[config.mk]
export PLATFORM = asap7
export DESIGN_NAME = store_checker_table
export DESIGN_NICKNAME = d
export VERILOG_FILES = /design/src/rtl/store_checker_table.sv
export SDC_FILE = /design/constraint.sdc
export NUM_CORES = 1
export LEC_CHECK = 0
export ABC_CLOCK_PERIOD_IN_PS = 280
export BUFFER_PORTS_ARGS = -buffer_cell BUFx2_ASAP7_75t_R
export CORE_ASPECT_RATIO = 0.6
export CORE_UTILIZATION = 55
export CORNER = WC
export CTS_CLUSTER_DIAMETER = 50
export DETAILED_ROUTE_END_ITERATION = 16
export HOLD_SLACK_MARGIN = 10.0
export PLACE_DENSITY = 0.77
export SLEW_MARGIN = 15
export SYNTH_ARGS = -nofsm -noshare
export SYNTH_HDL_FRONTEND = slang
export SYNTH_SLANG_ARGS = --single-unit
[constraint.sdc]
# times in ps, capacitances in fF
create_clock -name clk -period 280 [get_ports clk]
set_clock_uncertainty 5 [all_clocks]
set_input_delay 42 -clock clk [delete_from_list [all_inputs] [get_ports clk]]
set_output_delay 42 -clock clk [all_outputs]
set_load 1 [all_outputs]
[src/rtl/store_checker_table.sv]
// Expected-store table: DEPTH entries of {address, data}.
// One synchronous write port, one asynchronous read port.
// Contents are deliberately not reset so a program survives a checker reset.
module store_checker_table #(
    parameter int unsigned XLEN  = 32,
    parameter int unsigned DEPTH = 4
) (
    input  logic                     clk,
    input  logic                     i_we,
    input  logic [$clog2(DEPTH)-1:0] i_widx,
    input  logic [XLEN-1:0]          i_wadr,
    input  logic [XLEN-1:0]          i_wdata,
    input  logic [$clog2(DEPTH)-1:0] i_ridx,
    output logic [XLEN-1:0]          o_radr,
    output logic [XLEN-1:0]          o_rdata
);

    logic [2*XLEN-1:0] r_mem [DEPTH];

    // Write one entry per cycle when enabled.
    always_ff @(posedge clk) begin
        if (i_we) begin
            r_mem[i_widx] <= {i_wadr, i_wdata};
        end
    end

    assign {o_radr, o_rdata} = r_mem[i_ridx];

endmodule

==> Yosys cells after proc, flatten, opt, wreduce, memory -nomap -nowiden <==
Memory sizes are Yosys's and may differ from the RTL's.
Cells that the tools add are included.
W data, S select, Z words.
{ "classes": {"mux": 2} }
{ "ops": {"columns": ["operator", "count"], "rows": [
  ["$mux W1", 2]
]} }
{ "word_totals": {"reg_bits": 0, "mem_bits_rw": 256, "in_bits": 70, "out_inout_bits": 64, "mem_count": 1} }
{ "memory_table": {"columns": ["name", "words", "width", "read_ports", "rd_ports_with_merged_regs", "wr", "line_no", "source"], "rows": [
  ["r_mem", 4, 64, 1, 0, 1, "18", "logic [2*XLEN-1:0] r_mem [DEPTH];"]
]} }

==> Logic depth before layout (Yosys ltp) <==
Gate-level depths: netlist of the first run.
{ "logic_depth": {"depth_word": 2, "depth_mapped": 5, "depth_no_buf": 3} }

==> Least setup slack after synthesis of the first run <==
OpenSTA, ideal clock, no wires.
{ "synth_path": {"kind": "in2out", "from": "input i_ridx[0]", "to": "output o_radr[0]", "t_arrival_ps": 210.6, "setup_slack_ps": 22.4, "stages": 4, "cell_sequence": "BUFx3 -> INVx1 -> BUFx2 -> AO21x1"} }
{ "synth_via": {"elab_chain_cells": 1} }
{ "synth_lines": {"columns": ["item", "line_no", "source"], "rows": [
  ["start: declaration", "13", "input logic [$clog2(DEPTH)-1:0] i_ridx,"],
  ["$mem_v2 Z4 W64", null, null],
  ["end: declaration", "14", "output logic [XLEN-1:0] o_radr,"]
]} }
Every way passes these cells.

==> Final worst setup path of the first run <==
{ "layout_path": {"from": "memory r_mem[3][53] (netlist bit)", "to": "output o_radr[21]"} }
{ "layout_via": {"elab_chain_cells": 1} }
{ "layout_lines": {"columns": ["item", "line_no"], "rows": [
  ["start: declaration", "18"],
  ["$mem_v2 Z4 W64", null]
]} }
Every way passes these cells.

==> metrics, run 1 <==
M4 wire length 589 um; final setup vio count 64; Worst Path Max Fanout 2; worst skew pair latency 117 ps; area leader, netlist DFFHQNx1; CP max stage cell DFFHQNx1; Residual DRC 0; gr usage total 12.1%; Ports 134; sequential fraction of the synthesis area 42.7%; Sink Count 256; dpl hpwl 2390 um; Hold Path Class in2reg; power per cell area 11500 nW/um^2; First DRT Iteration DRCs 286; Via density 7.60; Largest regs r_mem x256; final instance area 205 um^2; number of flip-flops in the largest register 256; Synth cell types 17; Worst-Margin Slew 154 ps; synthesized area 175 um^2; placed cell area 184 um^2; CP Launch Type flip-flop; final cell count without fillers 1825; Syn. warnings 1; Rel. slew slack 51.9%; crit path cell chain NAND2x1 -> OA211x2 -> AO21x1 -> BUFx3; most common cell after layout, fill and taps aside BUFx2; failing checks setup timing; first-pass detailed-route iteration total 4; commonest non-fill, non-tap cells in the layout BUFx2 (301), DFFHQNx1 (256), INVx1 (193); core area 310 um^2; register bit total from synthesis 256; min Tclk post-route 392 ps; IO buf count 133; Crit path max-delay family compound AO/OA/AOI/OAI gates; M2 Wirelength 1540 um; Synth Area per Inst 0.123 um^2; Largest stage delay, worst path 88 ps; final hold vios 0; Synth Instances 1420; CTS max path bufs 3; WP data required 233 ps; Slew Viols, Final 0; Max VDD drop 4.97 mV; drt wl/cell 2.21 um; status complete, but fails checks; Area Overhead vs Synth 17.3%; antenna-violating nets left 0; Reg with most FFs r_mem; TritonCTS Buffers 15; Die Span Y 15.8 um; Synth top area share 42.7%; Final Power 2370 uW; kind of critical path reg2out; CTS tree done; fmax 2550 MHz; vias in the first global route 12400; routed wire length 4040 um; final period utilization 140%; clk root buf BUFx8; GPL Wtd Cong 0.573; largest net degree at the start of global routing 52; Worst-path clk slew 25 ps; via count 13900; Die X 25.0 um; Synth area leaders DFFHQNx1 (43%), OA21x2 (11%), AO21x1 (9.6%); share of cells above drive strength 1 40.3%; RSZ-0062 raised after global routing yes; leakage power 2.34 uW; Congestion Overflow GR 0; CTS H-tree lvls 1; critical path data arrival time 345 ps; CP endpoint kind primary output; Ant. Diodes 0; Core Rows 50; CP Buf/Inv Count 1; Cells after DPL 1593; M3 wire len 1790 um; Syn Nets 1490; final hold slack 11.7 ps; die area 396 um^2; max-cap violations 0; pre-CTS setup slack -62.2 ps; final net count 1789; first-pass GRT wire length 6260 um; slack of the critical path -112 ps; Initial Util 56.5%
worst min-delay path, stage by stage:
cell and delay, ps:
BUFx2 23, BUFx2 35, AND4x1 30, AO21x1 26
cell families after synthesis:
kind of cell           share of synthesized area (%)
AOI/OAI and AO/OA                               25.1
and+or+nand+nor                                 20.5
buffers and inverters                           11.7
DFF                                             42.7
area by class of cell:
class	count	area, um^2
clock buffer	22	5.15
clock inverter	1	0.350
fill	1593	105
inverter	196	8.66
multi-input combinational	837	79.8
sequential	256	74.6
tap	100	2.92
timing repair buffer	413	33.7
per-stage QoR:
| step | TNS (ps) | util, % |
|---|---|---|
| 2_1_floorplan | 0 | - |
| 3_3_place_gp | -5704 | 59.2 |
| 3_5_place_dp | -6072 | 59.2 |
| 4_1_cts | -6686 | 65.7 |
| 5_1_grt | -7317 | 66.2 |
| 6_report | -6588 | 66.2 |
per-layer routing:
layer	global-route usage [%]	vias to the layer above	part of all wire (%)
M5	2.13	0	3.0
M1	-	5370	-
M7	0	-	0
M6	0	0	0
M2	30.7	7332	38
M4	3.34	124	15
M3	22.8	1036	44
Yosys cell counts:
master    number
BUFx4f         1
AO21x1       192
BUFx2         78
OA211x2       64
BUFx12f        7
OR3x1         65
NOR2x1        65
AND3x2         1
DFFHQNx1     256
NAND2x1      129
OA21x2       192
AND3x1         1
INVx1        196
OR4x1         64
AND4x1        64
BUFx3         38
BUFx6f         7
timing repair:
action / 4_1_cts / 5_1_grt
hold buffers: 130 / 12
endpoints found under the setup margin: 64 / 64
gates resized for setup: 64 / 0
cloned: 0 / 0
pin swaps: 64 / 5
setup buffers: 58 / 9
endpoints found under the hold margin: 256 / 12
path summary, 6_finish.rpt:
kind                            slack [ps]         start            to  depth (start not counted)
worst max-delay path                  -112  r_mem[3][53]    o_radr[21]                          4
worst min-delay path                    12   i_wdata[17]  r_mem[2][17]                          4
worst max register to register          59  r_mem[3][44]  r_mem[3][44]                          4
worst min register to register          96   r_mem[0][4]   r_mem[0][4]                          2
report_power, final:
group,switching [uW],internal (uW)
sequential,68.7,1070
clock,289,298
combinational,268,367
total,626,1740
Note: power is estimated with default switching activity, not from simulation.
==> inputs of run 2 (changes only) <==
--- a/config.mk
+++ b/config.mk
@@ -13,7 +13,7 @@
 export CTS_CLUSTER_DIAMETER = 50
 export DETAILED_ROUTE_END_ITERATION = 16
 export HOLD_SLACK_MARGIN = 10.0
-export PLACE_DENSITY = 0.77
+export PLACE_DENSITY = 0.8
 export SLEW_MARGIN = 15
 export SYNTH_ARGS = -nofsm -noshare
 export SYNTH_HDL_FRONTEND = slang
==> run 2 against run 1 <==
  * Critical path depth did not move
  * Wire length rose by 3.0%
  * Sequential share of layout area fell by 0.46 points
  * The run still ends with setup timing unresolved
  * Non-clock buffer count rose by 16
  * Flip-flop and latch count did not move
  * Largest power group unchanged
  * Via count rose by 1.9%
  * Clock power rose by 4.6%
==> metrics, run 2 (same netlist as run 1, synthesis figures left out) <==
# fillers 1498 (-6.0%); Slew Viols, Final 0 (unchanged); leakage power 2.42 uW (+3.5%); largest net degree at the start of global routing 48 (-7.7%); Initial Util 56.5% (unchanged); drt wl/cell 2.26 um (+2.1%); CP Launch Type flip-flop; min Tclk post-route 394 ps (+1.39 ps); final period utilization 141% (+0.50 points); TritonCTS Buffers 14 (-1); Rel. slew slack 46.2% (-5.7 points); first-pass detailed-route iteration total 4 (unchanged); dpl hpwl 2500 um (+4.4%); final hold slack 9.61 ps (-2.14 ps); Congestion Overflow GR 0 (unchanged); failing checks setup timing; clock power share 25.5% (+0.7 points); Residual DRC 0 (unchanged); worst skew pair latency 116 ps (about the same); GR Util M3 24.1% (+1.3 points); Ports 134 (unchanged); CTS H-tree lvls 1 (unchanged); most common cell after layout, fill and taps aside BUFx2; Max VDD drop 4.30 mV (-13%); RSZ-0062 raised after global routing yes; slack of the critical path -114 ps (-1.39 ps); Hold Path Class in2reg; Die Span Y 15.8 um (unchanged); critical path data arrival time 347 ps (about the same); Sink Count 256 (unchanged); GR Util M4 3.11% (-0.24 points); power per cell area 11600 nW/um^2 (+0.56%); routed wire length 4160 um (+3.0%); CTS tree done; share of cells above drive strength 1 40.9% (+0.58 points); final cell count without fillers 1842 (+0.93%); Seq pwr share 47.5% (-0.8 points); via count 14100 (+1.9%); final hold vios 0 (unchanged); Worst-Margin Slew 172 ps (+18.3 ps); register area 74.6 um^2 (unchanged); Largest regs r_mem x256; switch share 26.5% (about the same); CTS max path bufs 3 (unchanged); Logic pwr share 27.0% (about the same); first-pass GRT wire length 6450 um (+2.9%); GPL Wtd Cong 0.562 (-1.9%); final setup vio count 64 (unchanged); fmax 2540 MHz (-0.35%); gr usage total 12.5% (+0.39 points); Worst Path Max Fanout 2 (unchanged); WP data required 233 ps (about the same); final net count 1804 (+0.84%); Switch Pwr 638 uW (+2.0%); vias in the first global route 12800 (+3.0%); area of the multi-input gates 79.8 um^2 (unchanged); clk root buf BUFx8; die area 396 um^2 (unchanged); Die X 25.0 um (unchanged); internal power 1770 uW (+1.8%); Most Crowded Layer GR M2; Reg with most FFs r_mem; Ant. Diodes 0 (unchanged); status complete, but fails checks; number of flip-flops in the largest register 256 (unchanged); commonest non-fill, non-tap cells in the layout BUFx2 (296), DFFHQNx1 (256), INVx1 (193); Core Rows 50 (unchanged); Final Power 2410 uW (+1.9%); Via density 7.67 (+0.99%); Area Overhead vs Synth 18.8%; Worst-path clk slew 27 ps (+2 ps); Final Util 67.1% (+0.86 points); GRT M2 Usage 31.7% (+0.99 points); max-cap violations 0 (unchanged); kind of critical path reg2out; IO buf count 133 (unchanged); TNS Setup -6649 ps (-60.6 ps); antenna-violating nets left 0 (unchanged); CP endpoint kind primary output; Cells after DPL 1601 (+0.50%); core area 310 um^2 (unchanged); First DRT Iteration DRCs 323 (+13%)
-- run 2: cell count changes in the layout (fill, tap and decap cells not counted), moves of 2 or more --
cell    previous run  this run
BUFx2            301       296
INVx5              0         2
BUFx3             84        82
BUFx5              3         5
BUFx6f            29        45
BUFx4f             0         3
-- run 2: worst max-delay path, cell delays in order (launching register included) --
cell and delay (ps):
DFFHQNx1 86, NAND2x1 19, OA211x2 53, AO21x1 40
BUFx3 31
-- run 2: routing by layer --
layer | share of wire, % | vias up | wire length, um
M2 | 37 | 7414 | 1530
M5 | 2.6 | 0 | 109
M6 | 0 | 0 | 0
M1 | - | 5402 | -
M4 | 16 | 117 | 654
M3 | 45 | 1196 | 1870
M7 | 0 | - | 0
-- run 2: path summary, 6_finish.rpt --
| kind | from | end | slack (ps) | cells past startpoint |
|---|---|---|---|---|
| hold / removal | i_wdata[30] | r_mem[2][30] | 10 | 4 |
| setup / recovery | r_mem[3][1] | o_rdata[1] | -114 | 4 |
| hold reg to reg | r_mem[0][41] | r_mem[0][41] | 96 | 2 |
| setup reg to reg | r_mem[3][4] | r_mem[3][4] | 33 | 5 |
-- run 2: area by class of cell --
cell class | count | share of cell area (%)
Multi-Input combinational cell | 837 | 38.4
Sequential cell | 256 | 35.9
Timing Repair Buffer | 429 | 17.4
Inverter | 196 | 4.17
Clock buffer | 20 | 2.58
Tap cell | 100 | 1.40
Clock inverter | 4 | 0.189
-- run 2: per-stage QoR --
| stage | setup WS, ps | instance area [um^2] |
|---|---|---|
| floorplan | 22.4 | 175 |
| global placement | -61.7 | 185 |
| detailed placement | -64.2 | 185 |
| CTS | -118 | 206 |
| global route | -124 | 208 |
| finish | -114 | 208 |
-- run 2: power groups by stage --
stage | clock network, uW | logic, uW | registers (uW)
after floorplan | 0 | 443 | 1170
after global placement | 0 | 544 | 1180
after detailed placement | 0 | 549 | 1180
after CTS | 613 | 635 | 1150
after global routing | 636 | 682 | 1150
final | 614 | 652 | 1150
-- run 2: what timing repair did --
item,in CTS,in global routing
hold endpoints to repair,256,3
pin swaps,64,13
resized for setup,64,0
gates cloned,0,0
setup buffers,60,18
endpoints found under the setup margin,64,64
hold buffers,136,3
==> inputs of run 3 (changes only) <==
--- a/config.mk
+++ b/config.mk
@@ -5,15 +5,15 @@
 export SDC_FILE = /design/constraint.sdc
 export NUM_CORES = 1
 export LEC_CHECK = 0
-export ABC_CLOCK_PERIOD_IN_PS = 280
+export ABC_CLOCK_PERIOD_IN_PS = 332
 export BUFFER_PORTS_ARGS = -buffer_cell BUFx2_ASAP7_75t_R
 export CORE_ASPECT_RATIO = 0.6
-export CORE_UTILIZATION = 55
+export CORE_UTILIZATION = 54
 export CORNER = WC
 export CTS_CLUSTER_DIAMETER = 50
 export DETAILED_ROUTE_END_ITERATION = 16
 export HOLD_SLACK_MARGIN = 10.0
-export PLACE_DENSITY = 0.8
+export PLACE_DENSITY = 0.81
 export SLEW_MARGIN = 15
 export SYNTH_ARGS = -nofsm -noshare
 export SYNTH_HDL_FRONTEND = slang
==> constraint.sdc (replaced) <==
# times in ps, capacitances in fF
create_clock -name clk -period 332 [get_ports clk]
set_clock_uncertainty 5 [all_clocks]
set_input_delay 49.8 -clock clk [delete_from_list [all_inputs] [get_ports clk]]
set_output_delay 49.8 -clock clk [all_outputs]
set_load 1 [all_outputs]
==> run 3 against run 2 <==
  * The flow still finishes with violations (setup timing)
  * Setup slack better by 47 ps
  * Total power down 17%
  * Cell count down 1.3%
  * Combinational power down 17%
  * Global-route usage down 0.48 points
  * Critical path depth unchanged
  * Wire length down 2.0%
  * Flip-flop and latch count unchanged
  * Highest routed layer unchanged
==> metrics, run 3 (same netlist as run 1, synthesis figures left out) <==
number of flip-flops in the largest register 256 (unchanged); gr usage total 12.0% (-0.48 points); RR Startpoint r_mem[3][10]; slack of the critical path -67.2 ps (+46.5 ps); Area Overhead vs Synth 16.6%; drt wl/cell 2.24 um (-0.73%); # fillers 1619 (+8.1%); Core Rows 51 (+2.0%); min Tclk post-route 399 ps; max-cap violations 0 (unchanged); final setup vio count 64 (unchanged); largest net degree at the start of global routing 73 (+52%); Via density 7.69 (+0.31%); Sink Count 256 (unchanged); final hold slack 13.2 ps (+3.64 ps); share of cells above drive strength 1 40.0% (-0.90 points); failing checks setup timing; Worst-path clk slew 25 ps (-2 ps); Largest regs r_mem x256; switch share 26.7% (+0.22 points); fmax 2500 MHz; clk root buf BUFx8; Largest stage delay, worst path 84 ps (-2 ps); dpl hpwl 2420 um (-2.9%); Residual DRC 0 (unchanged); final instance area 204 um^2 (-1.8%); Hold Path Class in2reg; final net count 1779 (-1.4%); via count 14000 (-1.0%); placed cell area 182 um^2 (-1.6%); worst skew pair latency 117 ps (about the same); critical path data arrival time 344 ps (-2 ps); First DRT Iteration DRCs 325 (+0.62%); crit path cell chain NAND2x1 -> OA211x2 -> AO21x1 -> BUFx3; first-pass GRT wire length 6330 um (-1.9%); first-pass detailed-route iteration total 4 (unchanged); Die Span Y 15.9 um (+0.80%); IO buf count 133 (unchanged); core area 319 um^2 (+3.0%); CP Launch Type flip-flop; Worst Path Max Fanout 2 (unchanged); final period utilization 120%; CTS tree done; antenna-violating nets left 0 (unchanged); Reg with most FFs r_mem; vias in the first global route 12400 (-3.1%); hold_sp i_wdata[2]; RSZ-0062 raised after global routing yes; Logic pwr share 27.1% (about the same); most common cell after layout, fill and taps aside BUFx2; internal power 1460 uW (-18%); routed wire length 4080 um (-2.0%); commonest non-fill, non-tap cells in the layout BUFx2 (295), DFFHQNx1 (256), INVx1 (193); status complete, but fails checks; CP endpoint kind primary output; Rel. slew slack 33.2% (-13 points); Worst Setup SP r_mem[3][25]; CP max stage cell DFFHQNx1; Seq pwr share 48.5% (+1.0 points); TritonCTS Buffers 15 (+1); Max VDD drop 3.71 mV (-14%); power per cell area 9750 nW/um^2 (-16%); Initial Util 54.9% (-1.6 points); kind of critical path reg2out; Switch Pwr 531 uW (-17%); GPL Wtd Cong 0.560 (-0.36%); leakage power 2.32 uW (-4.3%); Ant. Diodes 0 (unchanged); WP data required 277 ps (+44 ps); Die X 25.2 um (+0.85%); final hold vios 0 (unchanged); Ports 134 (unchanged); CTS H-tree lvls 1 (unchanged); clock power share 24.4% (-1.1 points); Slew Viols, Final 0 (unchanged); CTS max path bufs 3 (unchanged); Worst-Margin Slew 214 ps (+41.6 ps); Congestion Overflow GR 0 (unchanged); die area 402 um^2 (+1.7%)
## run 3: changes by cell type in the layout (fill, tap and decap cells not counted), sizes merged
cell,delta
INV,-3
CKINVDC,+1
BUF,-24
## run 3: power by group through the flow
stage               Combinational [uW]  Clock (uW)  Sequential, uW
floorplan                          374           0             986
global route                       563         507             971
CTS                                523         486             966
finish                             539         485             966
global placement                   451           0             992
detailed placement                 455           0             992
## run 3: path summary, 6_finish.rpt
kind                                endpoint  slack [ps]  cells after the start
worst max-delay path             o_rdata[25]         -67                      4
worst min register to register  r_mem[1][37]          96                      2
worst min-delay path             r_mem[2][2]          13                      4
worst max register to register  r_mem[3][10]          86                      5
## run 3: layout make-up
type	count	area, um^2	area share (%)
inverter	196	8.66	4.24
clock inverter	2	0.452	0.221
timing repair buffer	403	32.6	16.0
tap	102	2.97	1.46
clock buffer	22	4.93	2.41
multi-input combinational	837	79.8	39.1
sequential	256	74.6	36.6
## run 3: repair_timing
| item | 4_1_cts | 5_1_grt |
|---|---|---|
| endpoints found under the hold margin | 246 | 3 |
| gates resized for setup | 64 | 0 |
| setup endpoints to repair | 64 | 64 |
| pin swaps | 64 | 7 |
| setup buffers | 59 | 21 |
| cloned | 0 | 0 |
| hold buffers | 128 | 3 |
## run 3: per-stage QoR
step                      utilization, %  setup WS, ps  cells  power, uW  setup TNS [ps]
final                               64.0         -67.2   1818       1990           -3834
after floorplan                        -          58.8   1420       1360               0
after global routing                64.0         -78.8   1818       2040           -4523
after global placement              57.2         -26.3   1583       1440           -1260
after detailed placement            57.2         -28.3   1583       1450           -1417
after CTS                           63.4         -68.0   1794       1980           -3901
## run 3: worst max-delay path, delay by kind of cell, from the launching register on
family	cells	cell delay [ps]
compound gates	2	95
flops	1	84
buf+inv	1	33
simple gates	1	16
## run 3: per-layer routing
layer / global-route usage (%) / wire, um
M2: 30.3 / 1580
M3: 23.2 / 1840
M4: 2.64 / 529
M5: 2.17 / 132
M6: 0 / 0
M7: 0 / 0
